$ cat config.mk
export PLATFORM = ihp-sg13g2
export DESIGN_NAME = dmem_arbiter
export DESIGN_NICKNAME = d
export VERILOG_FILES = /design/src/rtl/dmem_arb_pkg.sv /design/src/rtl/dmem_arbiter_rr_arb2.sv /design/src/rtl/dmem_arbiter.sv
export SDC_FILE = /design/constraint.sdc
export NUM_CORES = 1
export LEC_CHECK = 0
export CORE_MARGIN = 18
export CORE_UTILIZATION = 55
export CTS_BUF_LIST = sg13g2_buf_16
export DETAILED_ROUTE_END_ITERATION = 10
export DONT_BUFFER_PORTS = 1
export HOLD_SLACK_MARGIN = 0.12
export PLACE_DENSITY = 0.73
export REMOVE_ABC_BUFFERS = 1
export SYNTH_ARGS = -nofsm -noshare
export SYNTH_HDL_FRONTEND = slang
export SYNTH_HIERARCHICAL = 1
export SYNTH_SLANG_ARGS = --single-unit
$ cat constraint.sdc
create_clock -name clk -period 1.1 [get_ports clk]
set_input_delay 0.22 -clock clk [delete_from_list [all_inputs] [get_ports clk]]
set_output_delay 0.22 -clock clk [all_outputs]
set_load 0.1 [all_outputs]
$ cat src/rtl/dmem_arb_pkg.sv
// dmem_arb_pkg: shared definitions for the data-memory arbiter.
//   - state_e    : arbiter FSM encoding (IDLE, ACCESS, RESP)
//   - F3_*       : RISC-V load/store funct3 size codes
//   - REQ_*      : requester indices (core = 0, debug/loader = 1)
//   - misaligned : alignment test used when DMEM_ARB_ALIGN_CHECK_EN is defined
package dmem_arb_pkg;

    typedef enum logic [1:0] {
        IDLE   = 2'd0,
        ACCESS = 2'd1,
        RESP   = 2'd2
    } state_e;

    localparam logic [2:0] F3_B  = 3'b000;
    localparam logic [2:0] F3_H  = 3'b001;
    localparam logic [2:0] F3_W  = 3'b010;
    localparam logic [2:0] F3_BU = 3'b100;
    localparam logic [2:0] F3_HU = 3'b101;

    localparam logic REQ_CORE = 1'b0;
    localparam logic REQ_DBG  = 1'b1;

    // Byte accesses are always aligned; halves need addr[0] == 0, words addr[1:0] == 0.
    function automatic logic misaligned(input logic [2:0] f3, input logic [1:0] a);
        logic bad;
        bad = 1'b0;
        if (f3 == F3_W && a != 2'b00)
            bad = 1'b1;
        else if ((f3 == F3_H || f3 == F3_HU) && a[0])
            bad = 1'b1;
        return bad;
    endfunction

endpackage

$ cat src/rtl/dmem_arbiter_rr_arb2.sv
// rr_arb2: combinational two-way round-robin picker.
//   req[1:0] : request vector
//   last     : index of the requester granted most recently
//   gnt[1:0] : one-hot grant (zero when no request)
module rr_arb2 (
    input  logic [1:0] req,
    input  logic       last,
    output logic [1:0] gnt
);

    always_comb begin
        gnt = 2'b00;
        if (req == 2'b11)
            gnt = last ? 2'b01 : 2'b10;  // contention: favour the one not served last
        else
            gnt = req;
    end

endmodule

$ cat src/rtl/dmem_arbiter.sv
// dmem_arbiter: shares one data-memory port between the core load/store
// stage (requester 0) and the debug/loader (requester 1). Round-robin
// grant, registered request capture, one access in flight; load data
// comes back as a one-cycle pulse on rsp_valid two cycles after accept.
//
// Ports:
//   clk, reset                     clock, synchronous active-high reset
//   req_valid/write/addr/wdata/funct3  per-requester request channel
//   req_ready[1:0]                 one-hot accept (valid & ready = handshake)
//   rsp_valid[1:0], rsp_rdata      one-hot response pulse, load data
//   rsp_err                        misaligned-access flag (only with macro)
//   mem_read/write/addr/wd/funct3  to the memory instance
//   mem_rd                         read data from memory
//
// Optional: define DMEM_ARB_ALIGN_CHECK_EN to add rsp_err and suppress
// memory strobes for misaligned half/word accesses.
//
// state  | meaning
// -------+--------------------------------------------------------------
// IDLE   | nothing in flight; requests may be accepted
// ACCESS | memory strobe cycle for the latched request; rd captured at end
// RESP   | response pulse to owner; a new request may be accepted
module dmem_arbiter
    import dmem_arb_pkg::*;
#(
    parameter int DM_ADDRESS = 9,
    parameter int DATA_W     = 32
) (
    input  logic                       clk,
    input  logic                       reset,
    input  logic [1:0]                 req_valid,
    input  logic [1:0]                 req_write,
    input  logic [1:0][DM_ADDRESS-1:0] req_addr,
    input  logic [1:0][DATA_W-1:0]     req_wdata,
    input  logic [1:0][2:0]            req_funct3,
    output logic [1:0]                 req_ready,
    output logic [1:0]                 rsp_valid,
    output logic [DATA_W-1:0]          rsp_rdata,
`ifdef DMEM_ARB_ALIGN_CHECK_EN
    output logic                       rsp_err,
`endif
    output logic                       mem_read,
    output logic                       mem_write,
    output logic [DM_ADDRESS-1:0]      mem_addr,
    output logic [DATA_W-1:0]          mem_wd,
    output logic [2:0]                 mem_funct3,
    input  logic [DATA_W-1:0]          mem_rd
);

    localparam logic [1:0] ST_IDLE   = IDLE;
    localparam logic [1:0] ST_ACCESS = ACCESS;
    localparam logic [1:0] ST_RESP   = RESP;

    logic [1:0]            state_q;
    logic                  last_owner_q;
    logic                  owner_q;
    logic                  write_q;
    logic [DM_ADDRESS-1:0] addr_q;
    logic [DATA_W-1:0]     wdata_q;
    logic [2:0]            funct3_q;
    logic [DATA_W-1:0]     rdata_q;

    logic [1:0] gnt;
    logic       accept_win;
    logic       grant;
    logic       gnt_idx;
    logic       in_access;
    logic       in_resp;
    logic       bad;

    rr_arb2 u_rr_arb2 (
        .req  (req_valid),
        .last (last_owner_q),
        .gnt  (gnt)
    );

    assign accept_win = (state_q == ST_IDLE) || (state_q == ST_RESP);
    assign req_ready  = accept_win ? gnt : 2'b00;
    assign grant      = |req_ready;
    assign gnt_idx    = req_ready[1];

    always_ff @(posedge clk) begin
        if (reset) begin
            state_q      <= ST_IDLE;
            last_owner_q <= REQ_DBG;
            owner_q      <= REQ_CORE;
            write_q      <= 1'b0;
            addr_q       <= '0;
            wdata_q      <= '0;
            funct3_q     <= '0;
            rdata_q      <= '0;
        end else begin
            case (state_q)
                ST_IDLE, ST_RESP: begin
                    if (grant) begin
                        state_q      <= ST_ACCESS;
                        owner_q      <= gnt_idx;
                        last_owner_q <= gnt_idx;
                        write_q      <= req_write[gnt_idx];
                        addr_q       <= req_addr[gnt_idx];
                        wdata_q      <= req_wdata[gnt_idx];
                        funct3_q     <= req_funct3[gnt_idx];
                    end else begin
                        state_q <= ST_IDLE;
                    end
                end
                ST_ACCESS: begin
                    rdata_q <= mem_rd;
                    state_q <= ST_RESP;
                end
                default: state_q <= ST_IDLE;
            endcase
        end
    end

    assign in_access = (state_q == ST_ACCESS);
    assign in_resp   = (state_q == ST_RESP);

`ifdef DMEM_ARB_ALIGN_CHECK_EN
    assign bad     = misaligned(funct3_q, addr_q[1:0]);
    assign rsp_err = in_resp & bad;
`else
    assign bad = 1'b0;
`endif

    assign mem_read   = in_access & ~write_q & ~bad;
    assign mem_write  = in_access &  write_q & ~bad;
    assign mem_addr   = addr_q;
    assign mem_wd     = wdata_q;
    assign mem_funct3 = funct3_q;

    assign rsp_valid = in_resp ? (owner_q ? 2'b10 : 2'b01) : 2'b00;
    // Stores and rejected accesses return zero data.
    assign rsp_rdata = (in_resp & ~write_q & ~bad) ? rdata_q : '0;

endmodule

# After elaboration in Yosys (flattened, before gate mapping)
# Index checks and enable logic that the tools add are counted.
word_totals:
  output_inout_bits: 82
  input_bits: 126
  reg_bits: 81
op_classes:
  magnitude_cmp: 1
  n_reduce_logical: 5
  n_eq_ne: 3
  n_mux: 16
  bitwise: 4
op_table:
  columns: ["operator", "count"]
  rows:
  - ["$mux 32", 3]
  - ["$mux 9", 2]
  - ["$mux 2", 5]
  - ["$mux 3", 2]
  - ["$eq 2x2->1 const B", 2]
  - ["$pmux 2 s2", 1]
  - ["$reduce_or 2->1", 2]
  - ["$and 1x1->1", 3]
  - ["$mux 1", 3]
  - ["$eq 2x1->1 const B", 1]
  - ["$logic_not 2->1", 1]
  - ["$lt 1x2->1 const B", 1]
  - ["$reduce_and 2->1", 1]
  - ["$logic_or 1x1->1", 1]
  - ["$not 1->1", 1]

# Logic depth before layout (Yosys ltp)
# Gate-level depths: netlist of run 1.
depth:
  word_depth: 6
  mapped_depth: 7
  ltp_nobuf: 5

# Cells and area by module
# The synthesis of run 1 kept the hierarchy.
modules_own_cells:
  columns: ["mod", "cells_each", "seq_area_each_um2", "instances", "area_each_um2"]
  rows:
  - ["dmem_arbiter", 446, 3968.1, 1, 7522.5]
  - ["rr_arb2", 4, 0.0, 1, 32.7]

# Worst setup path before layout of run 1
# No wires, ideal clock.
synth_path:
  path_type: "input to register"
  from: "in req_valid[1]"
  to: "reg owner_q"
  t_required_ns: 0.973
  setup_ns: 0.127
  arrival_ns: 1.468
  path_slack_ns: -0.495
  cell_stages: 7
  path_cell_list: "inv_1 -> a21oi_1 -> buf_8 -> buf_4 -> nor2b_1 -> a21oi_1 -> nor2_1"
synth_via:
  elab_chain_cells: 5
synth_lines:
  columns: ["element", "line_no", "text"]
  rows:
  - ["start, declared", "dmem_arbiter.sv:31", "input logic [1:0] req_valid,"]
  - ["$eq 2x2->1", "dmem_arbiter_rr_arb2.sv:13", "if (req == 2'b11)"]
  - ["$mux 2 (*)", "dmem_arbiter_rr_arb2.sv:13", null]
  - ["named net gnt[1]", "dmem_arbiter.sv:63", "logic [1:0] gnt;"]
  - ["$mux 2 (*)", "dmem_arbiter.sv:78", "assign req_ready = accept_win ? gnt : 2'b00;"]
  - ["named net req_ready[1]", "dmem_arbiter.sv:36", "output logic [1:0] req_ready,"]
  - ["$reduce_or 2->1", "dmem_arbiter.sv:79", "assign grant = |req_ready;"]
  - ["$reduce_and 2->1 (no line)", null, null]
  - ["end signal, assigned", "dmem_arbiter.sv:97", "owner_q <= gnt_idx;"]
  - ["end, declared", "dmem_arbiter.sv:56", "logic owner_q;"]
# Mark *: on every way through the listed nets, which the timed path passes. The rest lies on a longest branch.
# A chain may end at the register's enable or synchronous reset.

# Worst setup path after layout of run 1
layout_path:
  from: "reg state_q[0]"
  to: "out rsp_rdata[16]"
layout_via:
  elab_chain_cells: 3
layout_lines:
  columns: ["element", "line_no", "text"]
  rows:
  - ["start, declared", "dmem_arbiter.sv:54", "logic [1:0] state_q;"]
  - ["start signal, assigned", "dmem_arbiter.sv:84", "state_q <= ST_IDLE;"]
  - ["start signal, assigned", "dmem_arbiter.sv:96", "state_q <= ST_ACCESS;"]
  - ["start signal, assigned", "dmem_arbiter.sv:104", "state_q <= ST_IDLE;"]
  - ["$eq 2x2->1", "dmem_arbiter.sv:117", "assign in_resp = (state_q == ST_RESP);"]
  - ["$and 1x1->1", "dmem_arbiter.sv:134", "assign rsp_rdata = (in_resp & ~write_q & ~bad) ? rdata_q : '0;"]
  - ["$mux 32", "dmem_arbiter.sv:134", null]
  - ["end, declared", "dmem_arbiter.sv:38", "output logic [DATA_W-1:0] rsp_rdata,"]
# No other way between the ends.

==> results of run 1 <==
-- final cells by class --
class / instances / area [sq um] / area share [%]
flip-flops and latches: 81 / 3972 / 33.76
clock buffers: 17 / 771.1 / 6.555
repair buffers: 197 / 3143 / 26.71
multi-input cells: 284 / 2936 / 24.95
clock inverters: 15 / 81.65 / 0.6940
tie cells: 81 / 587.9 / 4.997
inverters: 50 / 274.0 / 2.329
-- sequential cells by signal, summed over array words and instances (netlist names) --
name          cells
mem_wd           32
rdata_q          32
mem_addr          9
mem_funct3        3
state_q           2
last_owner_q      1
owner_q           1
write_q           1
-- routing by layer --
| layer | GRT usage (%) | share of wire [%] | vias up |
|---|---|---|---|
| Metal1 | - | - | 1995 |
| Metal2 | 30.08 | 54 | 1988 |
| Metal3 | 16.02 | 39 | 227 |
| Metal4 | 0.5294 | 6.8 | 0 |
| Metal5 | 0 | 0 | - |
-- worst reg2reg max path, delay by kind of cell (launching register included) --
kind                   cells  stage delay (ps)
AOI/OAI and AO/OA          3              390
buffers and inverters      3              290
DFF                        1              200
and+or+nand+nor            1              140
-- path summary, 6_finish.rpt --
path | to | start | slack, ps
setup / recovery | rsp_rdata[16] | state_q[0]$_SDFF_PP0_ | -190
hold / removal | rdata_q[10]$_SDFFE_PP0P_ | mem_rd[10] | 140
hold reg to reg | mem_wd[1]$_SDFFE_PP0P_ | mem_wd[1]$_SDFFE_PP0P_ | 290
setup reg to reg | mem_addr[3]$_SDFFE_PP0P_ | last_owner_q$_SDFFE_PP1P_ | -80
-- where the power goes --
| part | internal (mW) | switching (mW) |
|---|---|---|
| clock | 2.27 | 1.02 |
| sequential | 4.29 | 0.0874 |
| combinational | 0.629 | 1.10 |
| total | 7.19 | 2.21 |
-- layout by cell type (no fill, tap or decap), types with 2 or more instances in the layout --
cell	Yosys	layout
buf_16	0	27
o21ai_1	45	45
nor2_2	1	3
dlygate4sd3_1	0	29
a21oi_1	34	30
dfrbpq_2	0	2
nand2_1	64	63
dfrbpq_1	81	79
and2_2	0	12
nand3_1	45	45
nor2b_2	1	2
tiehi	1	81
buf_8	4	57
a21oi_2	0	4
nand2b_1	4	3
and2_1	34	22
buf_4	14	5
nor2_1	7	5
buf_1	3	40
inv_1	50	64
buf_2	13	56
mux2_1	45	45
-- cell families after synthesis --
kind of cell | synth area share, %
AND/OR/NAND/NOR | 17.34
buffers and inverters | 9.390
AO/OA/AOI/OAI | 9.846
flip-flops | 52.52
multiplexers | 10.81
other | 0.09606
-- what timing repair did --
| item | 4_1_cts | 5_1_grt |
|---|---|---|
| hold endpoints to repair | 35 | 0 |
| hold buffers | 29 | 0 |
| setup buffers | 7 | 18 |
| resized for setup | 13 | 62 |
| pin swaps | 16 | 13 |
| endpoints found under the setup margin | 63 | 95 |
==> flow_metrics.py, run 1 <==
metrics = {
    "timing": {
        "hold_viol_final": 0,
        "rsz0062_at_grt": "true",
        "setup_violations": 65,
        "drv_fanout": 1,
        "drv_slew": 0,
        "min_period_over_period_pct": 117.5,
        "fmax_mhz": 773.4,
        "period_needed_ps": 1293,
        "timing.hold.ws_ps": 139.8,
        "slew-limit-headroom_pct": 90.80,
        "worst_pin_slew_ps": 230.7,
        "tns_ps": -5135,
        "worst_slack_ps": -192.9,
        "finalClockSkew_ps": 4.867,
    },
    "placement": {
        "dp.cells": 636,
        "io_buffers": 0,
        "dpl.hpwl_mm": 14.46,
        "placed_cell_area_sq_um": 9667,
        "place_ws_ps": -50.51,
        "gp_congestion": 0.5899,
    },
    "global_route": {
        "grt.overflow.total": 0,
        "grt_pass1_wl_mm": 29.30,
        "gr-usage-all-layers_pct": 11.20,
        "antenna_found_initial": 0,
        "grt_max_degree": 36,
        "grt_pass1_vias": 4063,
    },
    "critical_path": {
        "cpMostUsedCell": "buf_8",
        "rr_worst_depth": 7,
        "path_class": "flop to output port",
        "cp_top_family": "simple AND/OR/NAND/NOR gates",
        "start_kind": "flop",
        "critPathRequiredTime_ps": 880,
        "crit_cells": 6,
        "critPathArrivalTime_ps": 1070,
        "crit_fanout": 5,
        "critical_path.max_stage_delay_ps": 170,
        "crit_slowest_cell": "dfrbpq_1",
        "crit_chain": "nand2b_1, nor2_2, buf_8, buf_1, and2_1, buf_8",
        "worst-path-buf-inv": 3,
        "crit_path_end_kind": "output port",
    },
    "synth": {
        "ys_warn_count": 4,
        "synth.cell_area_sq_um": 7555,
        "synth.area.top_cells": "dfrbpq_1, mux2_1, nand2_1, nand3_1, o21ai_1",
        "ys_types": 21,
        "synthFlopType": "dfrbpq_1",
        "ys_ff_latch": 81,
        "synth_largest_area_cell": "dfrbpq_1",
        "yosysSeqAreaShare_pct": 52.52,
        "syn_area_per_cell_sq_um": 16.79,
        "synth_top_area_share_pct": 52.52,
        "netlist_top_cells_count": "dfrbpq_1, nand2_1, inv_1",
        "netlist_instances": 450,
        "post-synth-top-count-cell": "dfrbpq_1",
    },
    "clock_network": {
        "clock_sinks": 81,
        "path_clk_slew_ps": 20,
        "cts_tree": "done",
        "clockRootBuffer": "buf_16",
        "clock_latency_ps": 210,
        "cts_buffers": 17,
        "cts.htree.levels": 4,
        "cts_buffer_depth": 2,
    },
    "floorplan": {
        "die_w_um": 153.2,
        "start_util_pct": 57.12,
        "coreArea_sq_um": 13230,
        "die_area_sq_um": 23470,
        "taps": 0,
        "die_h_um": 153.2,
        "rows": 30,
        "io_pins": 208,
    },
    "power": {
        "power_per_cell_area_nw_per_um2": 798.4,
        "finalPower_mw": 9.393,
        "leakagePower_nw": 238.0,
        "vdd_drop_max_mv": 8.418,
    },
    "run_status": {
        "status": "complete, but fails checks",
        "violations": "fanout limit, setup timing",
    },
    "final_layout": {
        "antenna_cells": 0,
        "area_delta_synth_final_pct": 55.72,
        "nFillCells": 343,
        "fin_util_pct": 88.94,
        "final_cells": 725,
        "drive_gt1_share_pct": 23.72,
        "fin_nets": 838,
        "design_area_sq_um": 11760,
    },
    "routing": {
        "drtPass1Iterations": 4,
        "avgViaCountPerCell": 5.807,
        "drt-initial-drc-count": 355,
        "routedWlPerCell_um": 31.72,
        "wl_metal4_mm": 1.567,
        "wl_metal3_mm": 9.003,
        "num_vias": 4210,
        "drc": 0,
        "wirelength_mm": 23.00,
        "wl_metal2_mm": 12.43,
        "ant_nets": 0,
    },
    "job": {
        "maxCapViolations": 0,
    },
    "worst_hold_path": {
        "hold_path_class": "input port to flop",
        "hold_depth": 2,
    },
}
(Power assumes the default switching activity.)
==> run 2, diff against run 1 <==
Clock period 1.1 ns to 1.35 ns, I/O delays scaled along.
==> run 2 against run 1 <==
The run ends with fanout limit unresolved. Non-clock buffer count fell by 84. Count of clock-buffer cells in the layout did not move. Combinational power fell by 58%. Clock power fell by 19%. First-iteration DRC count fell by 41%. Largest power group unchanged.
==> flow_metrics.py, run 2 (synthesis gave the netlist of run 1 again) <==
metrics = {
    "timing": {
        "period_needed_ps": 1303,
        "drv_slew": 0,
        "slew-limit-headroom_pct": 81.54,
        "drv_fanout": 1,
        "min_period_over_period_pct": 96.49,
        "worst_pin_slew_ps": 462.8,
        "fmax_mhz": 767.7,
        "worst_slack_ps": 47.38,
        "hold_viol_final": 0,
        "setup_violations": 0,
        "rsz0062_at_grt": "true",
        "finalClockSkew_ps": 3.287,
        "tns_ps": 0,
    },
    "global_route": {
        "grt_pass1_vias": 3571,
        "antenna_found_initial": 0,
        "busiest_layer": "Metal2",
        "gr-usage-all-layers_pct": 10.41,
        "grt_pass1_wl_mm": 26.66,
        "metal4_usage_pct": 0,
        "grt.overflow.total": 0,
        "gr-usage-metal2_pct": 27.41,
        "grt_max_degree": 18,
        "grtUsagemetal3_pct": 15.68,
    },
    "clock_network": {
        "cts.htree.levels": 4,
        "clock_sinks": 81,
        "clock_latency_ps": 210,
        "cts_tree": "done",
        "cts_buffers": 17,
        "clockRootBuffer": "buf_16",
        "cts_buffer_depth": 2,
        "path_clk_slew_ps": 20,
    },
    "critical_path": {
        "reg2reg_from": "state_q[0]$_SDFF_PP0_",
        "crit_fanout": 5,
        "start_kind": "flop",
        "crit_path_end_kind": "output port",
        "path_class": "flop to output port",
        "startpoint": "state_q[0]$_SDFF_PP0_",
        "critPathRequiredTime_ps": 1080,
        "critPathArrivalTime_ps": 1030,
    },
    "job": {
        "maxCapViolations": 0,
    },
    "placement": {
        "gp_congestion": 0.5785,
        "dpl.hpwl_mm": 14.01,
        "io_buffers": 0,
        "place_ws_ps": 99.69,
    },
    "power": {
        "p_sw_mw": 1.682,
        "intPower_mw": 5.643,
        "clkPwrFrac_pct": 36.3,
        "power_per_cell_area_nw_per_um2": 709.0,
        "power_frac_comb_pct": 10.0,
        "power_frac_seq_pct": 53.7,
        "leakagePower_nw": 269.1,
        "switching_share_pct": 22.96,
        "vdd_drop_max_mv": 14.26,
    },
    "floorplan": {
        "die_w_um": 153.2,
        "io_pins": 208,
        "start_util_pct": 57.12,
        "die_h_um": 153.2,
        "taps": 0,
        "die_area_sq_um": 23470,
        "coreArea_sq_um": 13230,
        "rows": 30,
    },
    "run_status": {
        "status": "complete, but fails checks",
        "violations": "fanout limit",
    },
    "final_layout": {
        "fin_nets": 754,
        "final_common_cell": "tiehi",
        "antenna_cells": 0,
        "drive_gt1_share_pct": 14.82,
        "area_delta_synth_final_pct": 36.74,
        "layout_common_cells": "tiehi, dfrbpq_1, inv_1",
    },
    "worst_hold_path": {
        "hold_path_class": "input port to flop",
        "hp-start": "mem_rd[5]",
    },
    "routing": {
        "avgViaCountPerCell": 5.479,
        "wirelength_mm": 19.10,
        "num_vias": 3512,
        "ant_nets": 0,
        "drtPass1Iterations": 4,
        "routedWlPerCell_um": 29.79,
        "drc": 0,
        "drt-initial-drc-count": 211,
    },
}
## run 2: worst paths after layout
kind              cells past startpoint                       end  slack [ps]
hold / removal                        2   rdata_q[5]$_SDFFE_PP0P_         170
setup reg to reg                      6  rdata_q[16]$_SDFFE_PP0P_         140
hold reg to reg                       2  rdata_q[23]$_SDFFE_PP0P_         300
setup / recovery                      6              rsp_rdata[3]          50
## run 2: layout make-up
class	instances	area, sq um
sequential	81	3970
fill	571	2896
multi-input combinational	284	2879
timing repair buffer	113	1769
clock buffer	17	771.1
tie	81	587.9
inverter	50	272.2
clock inverter	15	81.65
## run 2: power by group through the flow
stage | clock network [mW] | registers, mW | logic (mW)
3_3_place_gp | 0 | 3.95 | 0.653
4_1_cts | 2.67 | 3.94 | 0.702
2_1_floorplan | 0 | 3.98 | 0.425
5_1_grt | 2.79 | 3.95 | 0.797
6_report | 2.66 | 3.93 | 0.733
3_5_place_dp | 0 | 3.96 | 0.673
## run 2: timing repair
item                                    CTS  global route
hold buffers                              4             1
endpoints found under the setup margin   24            32
setup buffers                             6             1
gates cloned                              0             0
endpoints found under the hold margin    17             1
pin swaps                                 7             2
resized for setup                         4            14
## run 2: through the flow
step / total power [mW] / area, sq um / utilization, % / instances / hold slack [ps]
after floorplan: 4.404 / 7699 / - / 496 / 270.1
after global placement: 4.606 / 9179 / 69.40 / 593 / 278.9
after detailed placement: 4.632 / 9186 / 69.45 / 594 / 283.3
after CTS: 7.308 / 10170 / 76.90 / 636 / 129.2
after global routing: 7.534 / 10330 / 78.11 / 641 / 145.3
final: 7.325 / 10330 / 78.11 / 641 / 166.8
## run 2: per-layer routing
metal / routed length, um / vias up
Metal2: 10250 / 1566
Metal1: - / 1817
Metal3: 7944 / 125
Metal5: 31 / -
Metal4: 868 / 4
## run 2: worst max-delay path: stages, from the launching register on
cell      delay [ps]
dfrbpq_1         170
nand2b_1         100
nor2_2           110
buf_8            120
buf_8             70
and2_1           120
buf_8            120
==> run 3, diff against run 2 <==
Settings changed: BUFFER_PORTS_ARGS from default to -buffer_cell sg13g2_buf_1, CORE_UTILIZATION 55 to 49, DONT_BUFFER_PORTS 1 to default, PLACE_DENSITY 0.73 to 0.82.
==> run 3 against run 2 <==
The run still ends with fanout limit unresolved. Final area increased by 8.4%. Maximum frequency is 1.3% higher. Worst hold slack improved by 61 ps. Register-to-register slack improved by 100 ps. First-iteration DRC count is 14% lower. Die area grew 9.3%. Sequential power is 9.7% lower. Sequential share of layout area down 3.0 points. Clock power hardly changed. Worst setup slack improved by 17 ps. Count of clock-buffer cells in the layout is the same. Global-route usage down 0.93 points. Critical endpoint is now rsp_rdata[9]. Largest cell class unchanged.
==> flow_metrics.py, run 3 (synthesis gave the netlist of run 1 again) <==
metrics = {
    "global_route": {
        "gr-usage-metal2_pct": 23.59,
        "grtUsagemetal3_pct": 15.31,
        "busiest_layer": "Metal2",
        "grt.overflow.total": 0,
        "grt_max_degree": 17,
        "gr-usage-all-layers_pct": 9.482,
        "metal4_usage_pct": 0,
        "antenna_found_initial": 0,
        "grt_pass1_vias": 4081,
        "grt_pass1_wl_mm": 27.71,
    },
    "timing": {
        "period_needed_ps": 1286,
        "finalClockSkew_ps": 6.290,
        "min_period_over_period_pct": 95.25,
        "worst_pin_slew_ps": 450.5,
        "fmax_mhz": 777.7,
        "worst_slack_ps": 64.12,
        "timing.hold.ws_ps": 228.1,
        "hold_viol_final": 0,
        "setup_violations": 0,
        "tns_ps": 0,
        "rsz0062_at_grt": "true",
        "drv_fanout": 1,
        "slew-limit-headroom_pct": 82.03,
        "drv_slew": 0,
    },
    "critical_path": {
        "critPathRequiredTime_ps": 1080,
        "path_class": "flop to output port",
        "critPathArrivalTime_ps": 1020,
        "crit_path_end_kind": "output port",
        "cp_top_family": "buffers and inverters",
        "r2r_setup_slack_ps": 240,
        "r2r-end": "rdata_q[22]$_SDFFE_PP0P_",
        "rr_worst_depth": 6,
        "worst-path-buf-inv": 3,
        "critical_path.max_stage_delay_ps": 190,
        "reg2reg_from": "state_q[0]$_SDFF_PP0_",
        "crit_fanout": 6,
        "cpMostUsedCell": "buf_8",
        "start_kind": "flop",
        "crit_chain": "nand2b_1, nor2_2, buf_8, buf_2, and2_1, buf_8",
        "crit_slowest_cell": "dfrbpq_2",
    },
    "power": {
        "power_per_cell_area_nw_per_um2": 657.0,
        "vdd_drop_max_mv": 33.90,
        "clkPwrFrac_pct": 35.7,
        "finalPower_mw": 7.358,
        "leakagePower_nw": 333.4,
        "p_sw_mw": 1.677,
        "power_frac_comb_pct": 16.0,
        "power_frac_seq_pct": 48.3,
        "switching_share_pct": 22.79,
        "intPower_mw": 5.681,
    },
    "routing": {
        "wirelength_mm": 17.99,
        "wl_metal2_mm": 9.340,
        "drc": 0,
        "ant_nets": 0,
        "wl_metal4_um": 315,
        "drtPass1Iterations": 5,
        "num_vias": 3876,
        "drt-initial-drc-count": 181,
        "wl_metal3_mm": 8.329,
        "avgViaCountPerCell": 4.888,
        "routedWlPerCell_um": 22.68,
    },
    "final_layout": {
        "area_delta_synth_final_pct": 48.25,
        "drive_gt1_share_pct": 9.710,
        "design_area_sq_um": 11200,
        "final_common_cell": "buf_1",
        "final_cells": 793,
        "layout_common_cells": "buf_1, tiehi, dfrbpq_1",
        "fin_nets": 906,
        "antenna_cells": 0,
        "nFillCells": 642,
        "fin_util_pct": 74.77,
    },
    "worst_hold_path": {
        "hold_end": "rdata_q[13]$_SDFFE_PP0P_",
        "hp-start": "mem_rd[13]",
        "hold_path_class": "input port to flop",
        "hold_depth": 3,
    },
    "clock_network": {
        "path_clk_slew_ps": 20,
        "clockRootBuffer": "buf_16",
        "cts_buffer_depth": 2,
        "cts_buffers": 17,
        "hold_buffers": 0,
        "clock_latency_ps": 210,
        "cts_tree": "done",
        "cts.htree.levels": 4,
        "clock_sinks": 81,
    },
    "floorplan": {
        "die_w_um": 160.2,
        "io_pins": 208,
        "taps": 0,
        "start_util_pct": 50.44,
        "coreArea_sq_um": 14980,
        "die_area_sq_um": 25650,
        "rows": 32,
        "die_h_um": 160.2,
    },
    "placement": {
        "placed_cell_area_sq_um": 10290,
        "dp.cells": 758,
        "place_ws_ps": 96.75,
        "dpl.hpwl_mm": 15.29,
        "gp_congestion": 0.6166,
        "io_buffers": 207,
    },
    "run_status": {
        "violations": "fanout limit",
        "status": "complete, but fails checks",
    },
    "job": {
        "maxCapViolations": 0,
    },
}
run 3: layer usage:
metal | part of all wire [%] | vias to the layer above
Metal3 | 46 | 77
Metal2 | 52 | 1675
Metal4 | 1.8 | 0
Metal1 | - | 2124
Metal5 | 0 | -
run 3: cell type report:
class / count / area [sq um] / area share [%]
sequential: 81 / 3970 / 35.44
multi-input combinational: 284 / 2872 / 25.64
timing repair buffer: 265 / 2645 / 23.62
clock buffer: 17 / 771.1 / 6.885
tie: 81 / 587.9 / 5.249
inverter: 50 / 272.2 / 2.430
clock inverter: 15 / 81.65 / 0.7290
run 3: power groups by stage:
stage | Sequential, mW | Combinational (mW) | Clock [mW]
after detailed placement | 3.58 | 1.16 | 0
after floorplan | 3.98 | 0.425 | 0
final | 3.55 | 1.18 | 2.63
after global routing | 3.57 | 1.26 | 2.78
after CTS | 3.55 | 1.17 | 2.67
after global placement | 3.57 | 1.14 | 0
run 3: how the worst max path moves through the flow:
stage,slack [ps],end,startpoint,depth (start not counted)
6_report,60,rsp_rdata[9],state_q[1]$_SDFF_PP0_,6
5_1_grt,-10,rsp_rdata[9],state_q[1]$_SDFF_PP0_,6
4_1_cts,3,rsp_rdata[2],state_q[1]$_SDFF_PP0_,6
3_5_place_dp,100,mem_addr[0]$_SDFFE_PP0P_,req_valid[1],8
3_3_place_gp,120,mem_wd[28]$_SDFFE_PP0P_,req_valid[1],8
2_1_floorplan,-1960,mem_addr[0]$_SDFFE_PP0P_,req_valid[1],5
run 3: what timing repair did:
action	4_1_cts	5_1_grt
gates resized for setup	4	6
setup endpoints to repair	27	22
pin swaps	2	7
setup buffers	2	1
run 3: tightest hold or removal path, stage by stage:
cell     delay (ps)
buf_1            50
nand2_1          30
a21oi_1          50
